[config.mk]
export PLATFORM = asap7
export DESIGN_NAME = mtm_alu_deserializer
export DESIGN_NICKNAME = d
export VERILOG_FILES = /design/src/rtl/mtm_alu_deserializer.sv
export SDC_FILE = /design/constraint.sdc
export NUM_CORES = 1
export LEC_CHECK = 0
export ABC_AREA = 1
export BUFFER_PORTS_ARGS = -buffer_cell BUFx2_ASAP7_75t_R
export CORE_MARGIN = 1
export CORE_UTILIZATION = 55
export CORNER = BC
export CTS_CLUSTER_DIAMETER = 50
export DETAILED_ROUTE_END_ITERATION = 7
export PLACE_DENSITY = 0.74
export SYNTH_ARGS = -nofsm -noshare
export SYNTH_HDL_FRONTEND = slang
export SYNTH_SLANG_ARGS = --single-unit
[constraint.sdc]
# times in ps, capacitances in fF
create_clock -name clk -period 319 [get_ports clk]
set_clock_uncertainty 10 [all_clocks]
set_input_delay 15.95 -clock clk [delete_from_list [all_inputs] [get_ports clk]]
set_output_delay 15.95 -clock clk [all_outputs]
set_load 1 [all_outputs]
[src/rtl/mtm_alu_deserializer.sv]
// Serial 11-bit packet receiver: 8 data bytes {B,A} followed by a command byte.
// r_valid pulses the cycle after the command stop bit is sampled; sin is never backpressured.
module mtm_alu_deserializer #(
    parameter int DATA_BYTES = 8
) (
    input  logic        clk,
    input  logic        rst,
    input  logic        sin,
    output logic [31:0] A,
    output logic [31:0] B,
    output logic [2:0]  op,
    output logic [3:0]  crc_in,
    output logic        r_valid,
    output logic        err_data
);

    localparam int CW = $clog2(DATA_BYTES + 2);
    localparam logic [CW-1:0] CNT_OK  = CW'(DATA_BYTES);
    localparam logic [CW-1:0] CNT_MAX = CW'(DATA_BYTES + 1);

    typedef enum logic [1:0] {IDLE, TYPE, PAYLOAD, STOP} state_t;

    state_t          r_state;
    logic            r_type;
    logic [2:0]      r_bit_cnt;
    logic [7:0]      r_shift;
    logic [63:0]     r_staging;
    logic [CW-1:0]   r_byte_cnt;
    logic            r_bad;

    always_ff @(posedge clk) begin
        if (!rst) begin
            r_state    <= IDLE;
            r_type     <= 1'b0;
            r_bit_cnt  <= 3'd0;
            r_shift    <= 8'd0;
            r_staging  <= 64'd0;
            r_byte_cnt <= '0;
            r_bad      <= 1'b0;
            A          <= 32'd0;
            B          <= 32'd0;
            op         <= 3'd0;
            crc_in     <= 4'd0;
            r_valid    <= 1'b0;
            err_data   <= 1'b0;
        end else begin
            r_valid  <= 1'b0;
            err_data <= 1'b0;
            case (r_state)
                IDLE: begin
                    if (!sin) r_state <= TYPE;
                end
                TYPE: begin
                    r_type    <= sin;
                    r_bit_cnt <= 3'd0;
                    r_state   <= PAYLOAD;
                end
                PAYLOAD: begin
                    r_shift   <= {r_shift[6:0], sin};
                    r_bit_cnt <= r_bit_cnt + 3'd1;
                    if (r_bit_cnt == 3'd7) r_state <= STOP;
                end
                STOP: begin
                    // A low stop sample is a framing error only, never a new start bit.
                    if (sin) begin
                        if (!r_type) begin
                            r_staging <= {r_staging[55:0], r_shift};
                            if (r_byte_cnt != CNT_MAX) r_byte_cnt <= r_byte_cnt + 1'b1;
                        end else begin
                            A          <= r_staging[31:0];
                            B          <= r_staging[63:32];
                            op         <= r_shift[6:4];
                            crc_in     <= r_shift[3:0];
                            r_valid    <= 1'b1;
                            err_data   <= (r_byte_cnt != CNT_OK) | r_bad;
                            r_byte_cnt <= '0;
                            r_bad      <= 1'b0;
                        end
                    end else begin
                        r_bad <= 1'b1;
                    end
                    r_state <= IDLE;
                end
                default: r_state <= IDLE;
            endcase
        end
    end

endmodule

==> key figures, run 1 <==
Run status
  – Status: complete, no violations

Finish
  – Final net count: roughly 760
  – Share of cells above drive strength 1: 0.321
  – FILL cells: 853
  – Multi-input gate area: 40.2 um2
  – Layout area overhead: 11.1%
  – Register area: between 40 and 50 um2
  – Ant diodes: 0
  – Layout Utilization: 0.621

Logic synthesis
  – Post-synth top cells: 156 x DFFHQNx1, 132 x NAND2x1, 90 x INVx1
  – Most common cell in the netlist: DFFHQNx1
  – Post-synthesis sequential area ratio: 0.481
  – Post-synthesis async set-or-reset flop share: 0
  – Net Count, Synth: 696
  – Syn_area_per_cell: 0.137 um2
  – Ys flop type: DFFHQNx1
  – Post-synth top area cell: DFFHQNx1
  – Yosys warnings: 1
  – Post-Syn Area: 94.6 um2
  – Top cells by area, synth: DFFHQNx1 48%, NAND2x1 12%, AOI21x1 9.6%
  – Post-synth top area share: 0.481
  – Count of cell types in the netlist: 26
  – Gate Count Post-Synth: 693
  – Synth Register Bits: 156

STA
  – Hold Fails Final Rpt: 0
  – Post-route setup TNS: 0 ps
  – Slew Viols, Final: 0
  – Fmax: ~4.3 GHz
  – Tightest Pin Transition: 145 ps
  – Unrepaired setup endpoints after global routing: false
  – Slew Limit Headroom: 0.546
  – Final setup violation count: 0
  – Final Critical Period: roughly 230 ps
  – Final period utilization: 0.734

Global route
  – GR Layer Usage M2: 0.188
  – GRT busiest layer: M2
  – Vias in the first global route: 5338
  – GRT M3 Usage: 0.161
  – Overflow after GRT: 0
  – Global-route wire length before repair: around 2.5 mm
  – GR Util M4: 0.0279
  – Gr usage total: 0.0833
  – Largest net degree at the start of global routing: 73

Critical path
  – WP data arrival: ~280 ps
  – Critical path fanouts, max: 24
  – CP Capture Type: flop
  – Crit path kind: flop to flop
  – WP data required: 361 ps
  – Critical Path Source Type: flop

Floorplanning
  – Die W: 15.1 um
  – Die Span Y: ~15 um
  – Core area: 169 um2
  – Die ar.: 228 um2
  – Initial Utilization: 0.559
  – Row count: 48
  – IO Pins: 76

Clocking
  – Clock slew at reported path FFs: around 12 ps
  – CTS max path bufs: 2
  – CTS sink count: roughly 160
  – Clk Latency, worst-skew pair: around 63 ps
  – H-tree levels: 4
  – CTS tree: done
  – CTS Buf Count: 17
  – Post-CTS Repair Setup Buffers: 0
  – Post-CTS sizing: 0
  – CTS root buffer: BUFx4

Power and ir drop
  – Leak: 69.3 nW
  – Max VDD drop: 4.37 mV
  – PD cells: between 15000 and 20000 nW/um2

Drt
  – M4 wire len: roughly 84 um
  – WL M2: 617 um
  – Vias: 5536
  – Initial drt markers: 127
  – Antenna-violating nets left: 0
  – Via/cell ratio: 6.42
  – DR WL/cell: 1.72 um
  – DRC: 0
  – WL final: 1.48 mm
  – First drt pass iteration count: 4
  – WL M3: around 730 um

Place
  – GPL Wtd Cong: 0.536
  – Dpl hpwl: 1.02 mm
  – Port buffer count: 75

Worst hold path
  – Class of the worst hold path: input port to flop

Job
  – Max-cap violation count: 0
cells by family after synthesis:
| family | share of synthesized area |
|---|---|
| compound gates | 0.210 |
| buf+inv | 0.0940 |
| flops | 0.481 |
| simple gates | 0.215 |
worst max-delay path, stage by stage (launching register included):
cell      delay (ps)
DFFHQNx1          55
NOR2x2            20
NAND2x2           19
NOR2x2            41
BUFx3             37
NAND2x1           12
AND3x2            21
registers in the layout, summed over array words and instances, names as in the netlist:
name        flops
A              32
B              32
crc_in          4
err_data        1
op              3
r_bad           1
r_bit_cnt       3
r_byte_cnt      4
r_shift         8
r_staging      64
r_state         2
r_type          1
r_valid         1
final timing paths:
check                                             start                         end  slack [ps]  cells past startpoint
worst max-delay path            r_state[1]$_SDFFE_PN0P_  r_staging[33]$_SDFFE_PN0P_          85                      6
worst max register to register  r_state[1]$_SDFFE_PN0P_  r_staging[33]$_SDFFE_PN0P_          85                      6
worst min-delay path                                rst           B[0]$_SDFFE_PN0P_           7                      5
worst min register to register  r_shift[3]$_SDFFE_PN0P_      crc_in[3]$_SDFFE_PN0P_          34                      1
layout by cell type, fill, tap and decap left out, types with 15 or more instances in the layout:
master,instances
AND3x2,30
AOI21x1,78
NOR2x1,15
BUFx10,16
DFFHQNx1,156
BUFx2,83
NAND2x1,132
OA21x2,72
INVx1,89
AND3x1,29
power breakdown:
| part | total [mW] | switching, mW | leakage [nW] | internal (mW) |
|---|---|---|---|---|
| Sequential | 0.778 | 0.0175 | 25.7 | 0.761 |
| Combinational | 0.0883 | 0.0508 | 38.6 | 0.0375 |
| Clock | 0.719 | 0.293 | 4.95 | 0.426 |
| Total | 1.59 | 0.361 | 69.3 | 1.22 |
through the flow:
| step | cell area, um2 | hold WS (ps) | total power [mW] | instances | setup WS, ps |
|---|---|---|---|---|---|
| final | 105 | 6.55 | 1.59 | 862 | 85.0 |
| after global routing | 105 | 6.70 | 1.62 | 862 | 78.1 |
| after CTS | 105 | 4.64 | 1.59 | 862 | 87.2 |
| after detailed placement | 99.4 | 32.2 | 0.887 | 826 | 85.4 |
| after global placement | 99.4 | 32.2 | 0.886 | 826 | 89.7 |
| after floorplan | 94.6 | 12.9 | 0.881 | 693 | 133 |
metal layers:
metal  share of wire  up-vias
M2              0.42     2958
M3              0.49      186
M7                 0        -
M1                 -     2330
M4             0.057       62
M5             0.033        0
M6                 0        0
final cells by class:
cell class,instances,share of cell area
well taps,96,0.0266
flip-flops and latches,156,0.433
clock inverters,6,0.00541
multi-input cells,397,0.383
clock buffers,25,0.0458
repair buffers,91,0.0685
inverters,91,0.0383
timing repair:
action / CTS / global route
hold endpoints to repair: 29 / 0
hold buffers: 5 / 0
setup endpoints to repair: 0 / 0
Note: power is estimated with default switching activity, not from simulation.
==> run 2, diff against run 1 <==
--- a/config.mk
+++ b/config.mk
@@ -8,7 +8,7 @@
 export ABC_AREA = 1
 export BUFFER_PORTS_ARGS = -buffer_cell BUFx2_ASAP7_75t_R
 export CORE_MARGIN = 1
-export CORE_UTILIZATION = 55
+export CORE_UTILIZATION = 53
 export CORNER = BC
 export CTS_CLUSTER_DIAMETER = 50
 export DETAILED_ROUTE_END_ITERATION = 7
==> constraint.sdc (replaced) <==
# times in ps, capacitances in fF
create_clock -name clk -period 200 [get_ports clk]
set_clock_uncertainty 10 [all_clocks]
set_input_delay 10 -clock clk [delete_from_list [all_inputs] [get_ports clk]]
set_output_delay 10 -clock clk [all_outputs]
set_load 1 [all_outputs]
==> key figures, run 2 (synthesis results as in run 1) <==
Finish
  – Layout area overhead: 13.5%
  – Most frequent cells in the layout: 155 x DFFHQNx1, 132 x NAND2x1, 89 x INVx1
  – Max FFs per register: 64
  – Share of cells above drive strength 1: 0.337
  – Largest Register: r_staging
  – Top flop regs: r_staging (64), A (32), B (32)
  – Commonest non-fill, non-tap cell in the layout: DFFHQNx1
  – Ant diodes: 0
  – Final net count: between 700 and 800
  – Final instance area: about 110 um2

Drt
  – First drt pass iteration count: 4
  – DRC: 0
  – DR WL/cell: 1.75 um
  – Initial drt markers: 160
  – Antenna-violating nets left: 0
  – Vias: 5694
  – WL final: 1.55 mm
  – Via/cell ratio: 6.46

Global route
  – Global-route wire length before repair: 2.54 mm
  – Gr usage total: 0.0835
  – Largest net degree at the start of global routing: 73
  – Vias in the first global route: 5485
  – Overflow after GRT: 0

Floorplanning
  – Core area: between 150 and 200 um2
  – IO Pins: between 70 and 80
  – Initial Utilization: 0.538
  – Die Span Y: 15.4 um
  – Die ar.: 236 um2
  – Row count: 49
  – Die W: 15.4 um

Critical path
  – Crit path kind: flop to flop
  – WP data arrival: about 230 ps
  – Delay-heaviest family, CP: simple AND/OR/NAND/NOR gates
  – Worst path cell trace: NOR2x2 > NAND2x2 > NOR2x2 > BUFx6f > AOI21x1 > OA21x2
  – WP data required: around 240 ps
  – Crit-path max cell delay: 50 ps
  – Slowest cell on the critical path: DFFHQNx1
  – Most common cell on crit path: NOR2x2
  – CP Buf/Inv Count: 1
  – Critical Path Source Type: flop
  – CP Capture Type: flop
  – Critical path fanouts, max: 26

STA
  – Slew Viols, Final: 0
  – Slew Limit Headroom: 0.711
  – Unrepaired setup endpoints after global routing: false
  – Hold Fails Final Rpt: 0
  – Final Critical Period: 191 ps
  – Post-route setup TNS: 0 ps
  – Final period utilization: 0.957
  – Final setup violation count: 0
  – Fmax: ~5.2 GHz
  – Tightest Pin Transition: 92.4 ps

Place
  – Port buffer count: 75
  – GPL Wtd Cong: 0.536
  – Dpl hpwl: ~1.1 mm
  – Placed Area: 101 um2

Job
  – Max-cap violation count: 0

Power and ir drop
  – PD cells: 24300 nW/um2
  – Leak: between 70 and 80 nW
  – Max VDD drop: 8.53 mV

Clocking
  – CTS max path bufs: 2
  – Post-CTS Repair Setup Buffers: 0
  – CTS Buf Count: 17
  – Clock slew at reported path FFs: 13 ps
  – CTS sink count: about 160
  – CTS root buffer: BUFx4
  – Clk Latency, worst-skew pair: 64 ps
  – H-tree levels: 4
  – CTS tree: done

Worst hold path
  – Class of the worst hold path: input port to flop

Run status
  – Status: complete, no violations
run 2: cell types whose count changed in the layout (fill, tap and decap cells not counted):
cell / delta
BUFx6f: +7
BUFx3: +5
BUFx12: +2
BUFx2: +2
BUFx4f: +2
INVx5: -2
DFFHQNx1: -1
DFFHQNx2: +1
INVx3: +1
run 2: area by class of cell:
| type | count | area [um2] |
|---|---|---|
| timing repair buffer | 107 | 8.95 |
| clock inverter | 5 | 0.437 |
| inverter | 91 | 4.02 |
| multi-input combinational | 397 | 40.2 |
| clock buffer | 27 | 5.37 |
| fill | 876 | 68.4 |
| sequential | 156 | 45.5 |
| tap | 98 | 2.86 |
run 2: power breakdown:
part | switching (mW) | internal (mW)
clock | 0.464 | 0.754
combinational | 0.0865 | 0.0632
sequential | 0.0250 | 1.21
run 2: per-layer routing:
layer,up-vias,global-route usage,wire (um)
M4,62,0.0264,85
M5,0,0.0280,52
M1,2363,-,-
M6,0,0,0
M2,3064,0.186,619
M7,-,0,0
M3,205,0.167,788
run 2: timing repair:
action	CTS	global route
setup endpoints to repair	0	5
hold buffers	9	0
gates resized for setup	0	1
endpoints found under the hold margin	82	0
run 2: path summary, 6_finish.rpt:
check	from	cells after the start	slack [ps]	to
hold reg to reg	r_shift[6]$_SDFFE_PN0P_	1	33	op[2]$_SDFFE_PN0P_
setup / recovery	r_state[0]$_SDFFE_PN0P_	6	9	A[25]$_SDFFE_PN0P_
setup reg to reg	r_state[0]$_SDFFE_PN0P_	6	9	A[25]$_SDFFE_PN0P_
hold / removal	rst	5	10	r_staging[24]$_SDFFE_PN0P_
run 2: through the flow:
stage,instances,utilization,hold slack (ps),power [mW],worst slack (ps)
after CTS,881,0.611,10.9,2.61,8.63
after detailed placement,840,0.574,26.8,1.42,6.18
after global routing,881,0.611,9.52,2.66,1.09
after floorplan,693,-,6.92,1.40,14.2
after global placement,840,0.574,26.4,1.42,8.13
final,881,0.611,9.89,2.61,8.65
run 2: worst reg2reg max path, stage delays in order, from the launching register on:
cell	delay, ps
DFFHQNx1	50
NOR2x2	16
NAND2x2	18
NOR2x2	23
BUFx6f	32
AOI21x1	15
OA21x2	17
==> run 3, diff against run 2 <==
--- a/config.mk
+++ b/config.mk
@@ -13,6 +13,7 @@
 export CTS_CLUSTER_DIAMETER = 50
 export DETAILED_ROUTE_END_ITERATION = 7
 export PLACE_DENSITY = 0.74
+export REMOVE_ABC_BUFFERS = 1
 export SYNTH_ARGS = -nofsm -noshare
 export SYNTH_HDL_FRONTEND = slang
 export SYNTH_SLANG_ARGS = --single-unit
==> constraint.sdc (replaced) <==
# times in ps, capacitances in fF
create_clock -name clk -period 173 [get_ports clk]
set_clock_uncertainty 10 [all_clocks]
set_input_delay 8.65 -clock clk [delete_from_list [all_inputs] [get_ports clk]]
set_output_delay 8.65 -clock clk [all_outputs]
set_load 1 [all_outputs]
==> key figures, run 3 (synthesis results as in run 1) <==
Run status
  – Status: finished with violations
  – Violated checks: setup timing

STA
  – Tightest Pin Transition: between 150 and 200 ps
  – Final setup violation count: 110
  – Final Critical Period: 185 ps
  – Unrepaired setup endpoints after global routing: true
  – Slew Limit Headroom: 0.494
  – Final period utilization: 1.07
  – Hold Fails Final Rpt: 0
  – Slew Viols, Final: 0
  – Fmax: 5.42 GHz
  – Setup WS post-layout: -11.5 ps

Critical path
  – CP Capture Type: flop
  – WP data required: 220 ps
  – FF-to-FF End: B[15]$_SDFFE_PN0P_
  – Most common cell on crit path: NOR2x2
  – Crit path kind: flop to flop
  – CP Launch Point: r_state[0]$_SDFFE_PN0P_
  – Critical Path End: B[15]$_SDFFE_PN0P_
  – Crit-path max cell delay: 44 ps
  – Reg2reg path depth: 7
  – WP depth: 7
  – Worst path cell trace: NOR2x2 > NAND2x2 > NOR2x2 > BUFx4f > BUFx3 > BUFx16f > OA21x2
  – CP Buf/Inv Count: 3
  – Critical Path Source Type: flop
  – Critical path fanouts, max: 19
  – Flop2flop setup slack: -12 ps
  – WP data arrival: approximately 230 ps
  – Delay-heaviest family, CP: buffers and inverters
  – RR Startpoint: r_state[0]$_SDFFE_PN0P_
  – Slowest cell on the critical path: DFFHQNx1

Place
  – Dpl hpwl: 1.02 mm
  – Placed Instances: 856
  – Placed Area: 103 um2
  – GPL Wtd Cong: 0.543
  – Port buffer count: 75

Power and ir drop
  – Overall power: 3.10 mW
  – PD cells: 26900 nW/um2
  – Max VDD drop: 9.66 mV
  – Leak: 83.4 nW

Drt
  – WL M3: 797 um
  – Initial drt markers: 97
  – Vias: approximately 6000
  – M4 wire len: 112 um
  – WL M2: 644 um
  – DR WL/cell: 1.73 um
  – WL final: 1.60 mm
  – Via/cell ratio: 6.46
  – Antenna-violating nets left: 0
  – DRC: 0
  – First drt pass iteration count: 3

Finish
  – Layout area overhead: 21.8%
  – Multi-input gate area: 41.4 um2
  – Top flop regs: r_staging (64), A (32), B (32)
  – Non-Filler Instances: between 900 and 1000
  – FILL cells: 870
  – Register area: 45.5 um2
  – Final instance area: around 120 um2
  – Ant diodes: 0
  – Final net count: roughly 800
  – Share of cells above drive strength 1: 0.393
  – Most frequent cells in the layout: 156 x DFFHQNx1, 119 x NAND2x1, 89 x INVx1
  – Max FFs per register: 64
  – Largest Register: r_staging
  – Commonest non-fill, non-tap cell in the layout: DFFHQNx1

Floorplanning
  – Row count: 49
  – Initial Utilization: 0.538
  – Die W: 15.4 um
  – Die ar.: 236 um2
  – IO Pins: 76
  – Core area: 176 um2
  – Die Span Y: 15.4 um

Job
  – Max-cap violation count: 0

Global route
  – Gr usage total: 0.0849
  – Vias in the first global route: roughly 5600
  – Overflow after GRT: 0
  – Largest net degree at the start of global routing: 73
  – Global-route wire length before repair: between 2 and 3 mm

Worst hold path
  – Class of the worst hold path: input port to flop

Clocking
  – CTS max path bufs: 2
  – CTS sink count: 156
  – Clock slew at reported path FFs: 12 ps
  – Clk Latency, worst-skew pair: roughly 64 ps
  – CTS tree: done
  – H-tree levels: 4
  – CTS root buffer: BUFx4
  – CTS Buf Count: 17
run 3: repair_timing:
action,CTS,global route
pin swaps,2,12
resized for setup,14,39
setup buffers,7,12
hold endpoints to repair,109,0
hold buffers,11,0
endpoints found under the setup margin,108,130
cloned,5,5
run 3: worst reg2reg max path: cells and delay by family (launching register included):
kind / cells / stage delay (ps)
buf+inv: 3 / 58
simple gates: 3 / 44
compound gates: 1 / 23
flops: 1 / 44
run 3: worst min path at each step:
stage	startpoint	to	slack [ps]	cells after the start
floorplan	rst	r_bit_cnt[2]$_SDFFE_PN0P_	-3	2
global placement	sin	r_state[0]$_SDFFE_PN0P_	26	3
detailed placement	sin	r_state[0]$_SDFFE_PN0P_	27	3
CTS	rst	r_bit_cnt[2]$_SDFFE_PN0P_	9	6
global route	rst	r_bit_cnt[2]$_SDFFE_PN0P_	2	6
finish	rst	r_bit_cnt[2]$_SDFFE_PN0P_	2	6
run 3: through the flow:
step	setup slack [ps]	TNS [ps]	util	hold slack (ps)
after floorplan	-178	-18804	-	-2.60
after global placement	-9.29	-554	0.585	26.2
after detailed placement	-13.8	-848	0.585	27.1
after CTS	-7.02	-276	0.639	8.53
after global routing	-14.8	-1096	0.656	2.40
final	-11.5	-533	0.656	1.79
run 3: layout make-up:
cell class	instances	share of cell area
inverters	91	0.0349
clock buffers	28	0.0492
repair buffers	149	0.134
multi-input cells	397	0.359
clock inverters	4	0.00329
flip-flops and latches	156	0.395
well taps	98	0.0248
run 3: layer usage:
layer | share of wire | GRT usage | vias to the layer above
M1 | - | - | 2446
M2 | 0.40 | 0.188 | 3229
M3 | 0.50 | 0.169 | 233
M4 | 0.070 | 0.0312 | 58
M5 | 0.026 | 0.0259 | 0
M6 | 0 | 0 | 0
M7 | 0 | 0 | -
run 3: power by group:
group | total (mW) | internal (mW) | switching (mW)
Combinational | 0.203 | 0.0933 | 0.110
Clock | 1.46 | 0.925 | 0.539
Sequential | 1.43 | 1.40 | 0.0278
Total | 3.10 | 2.42 | 0.677
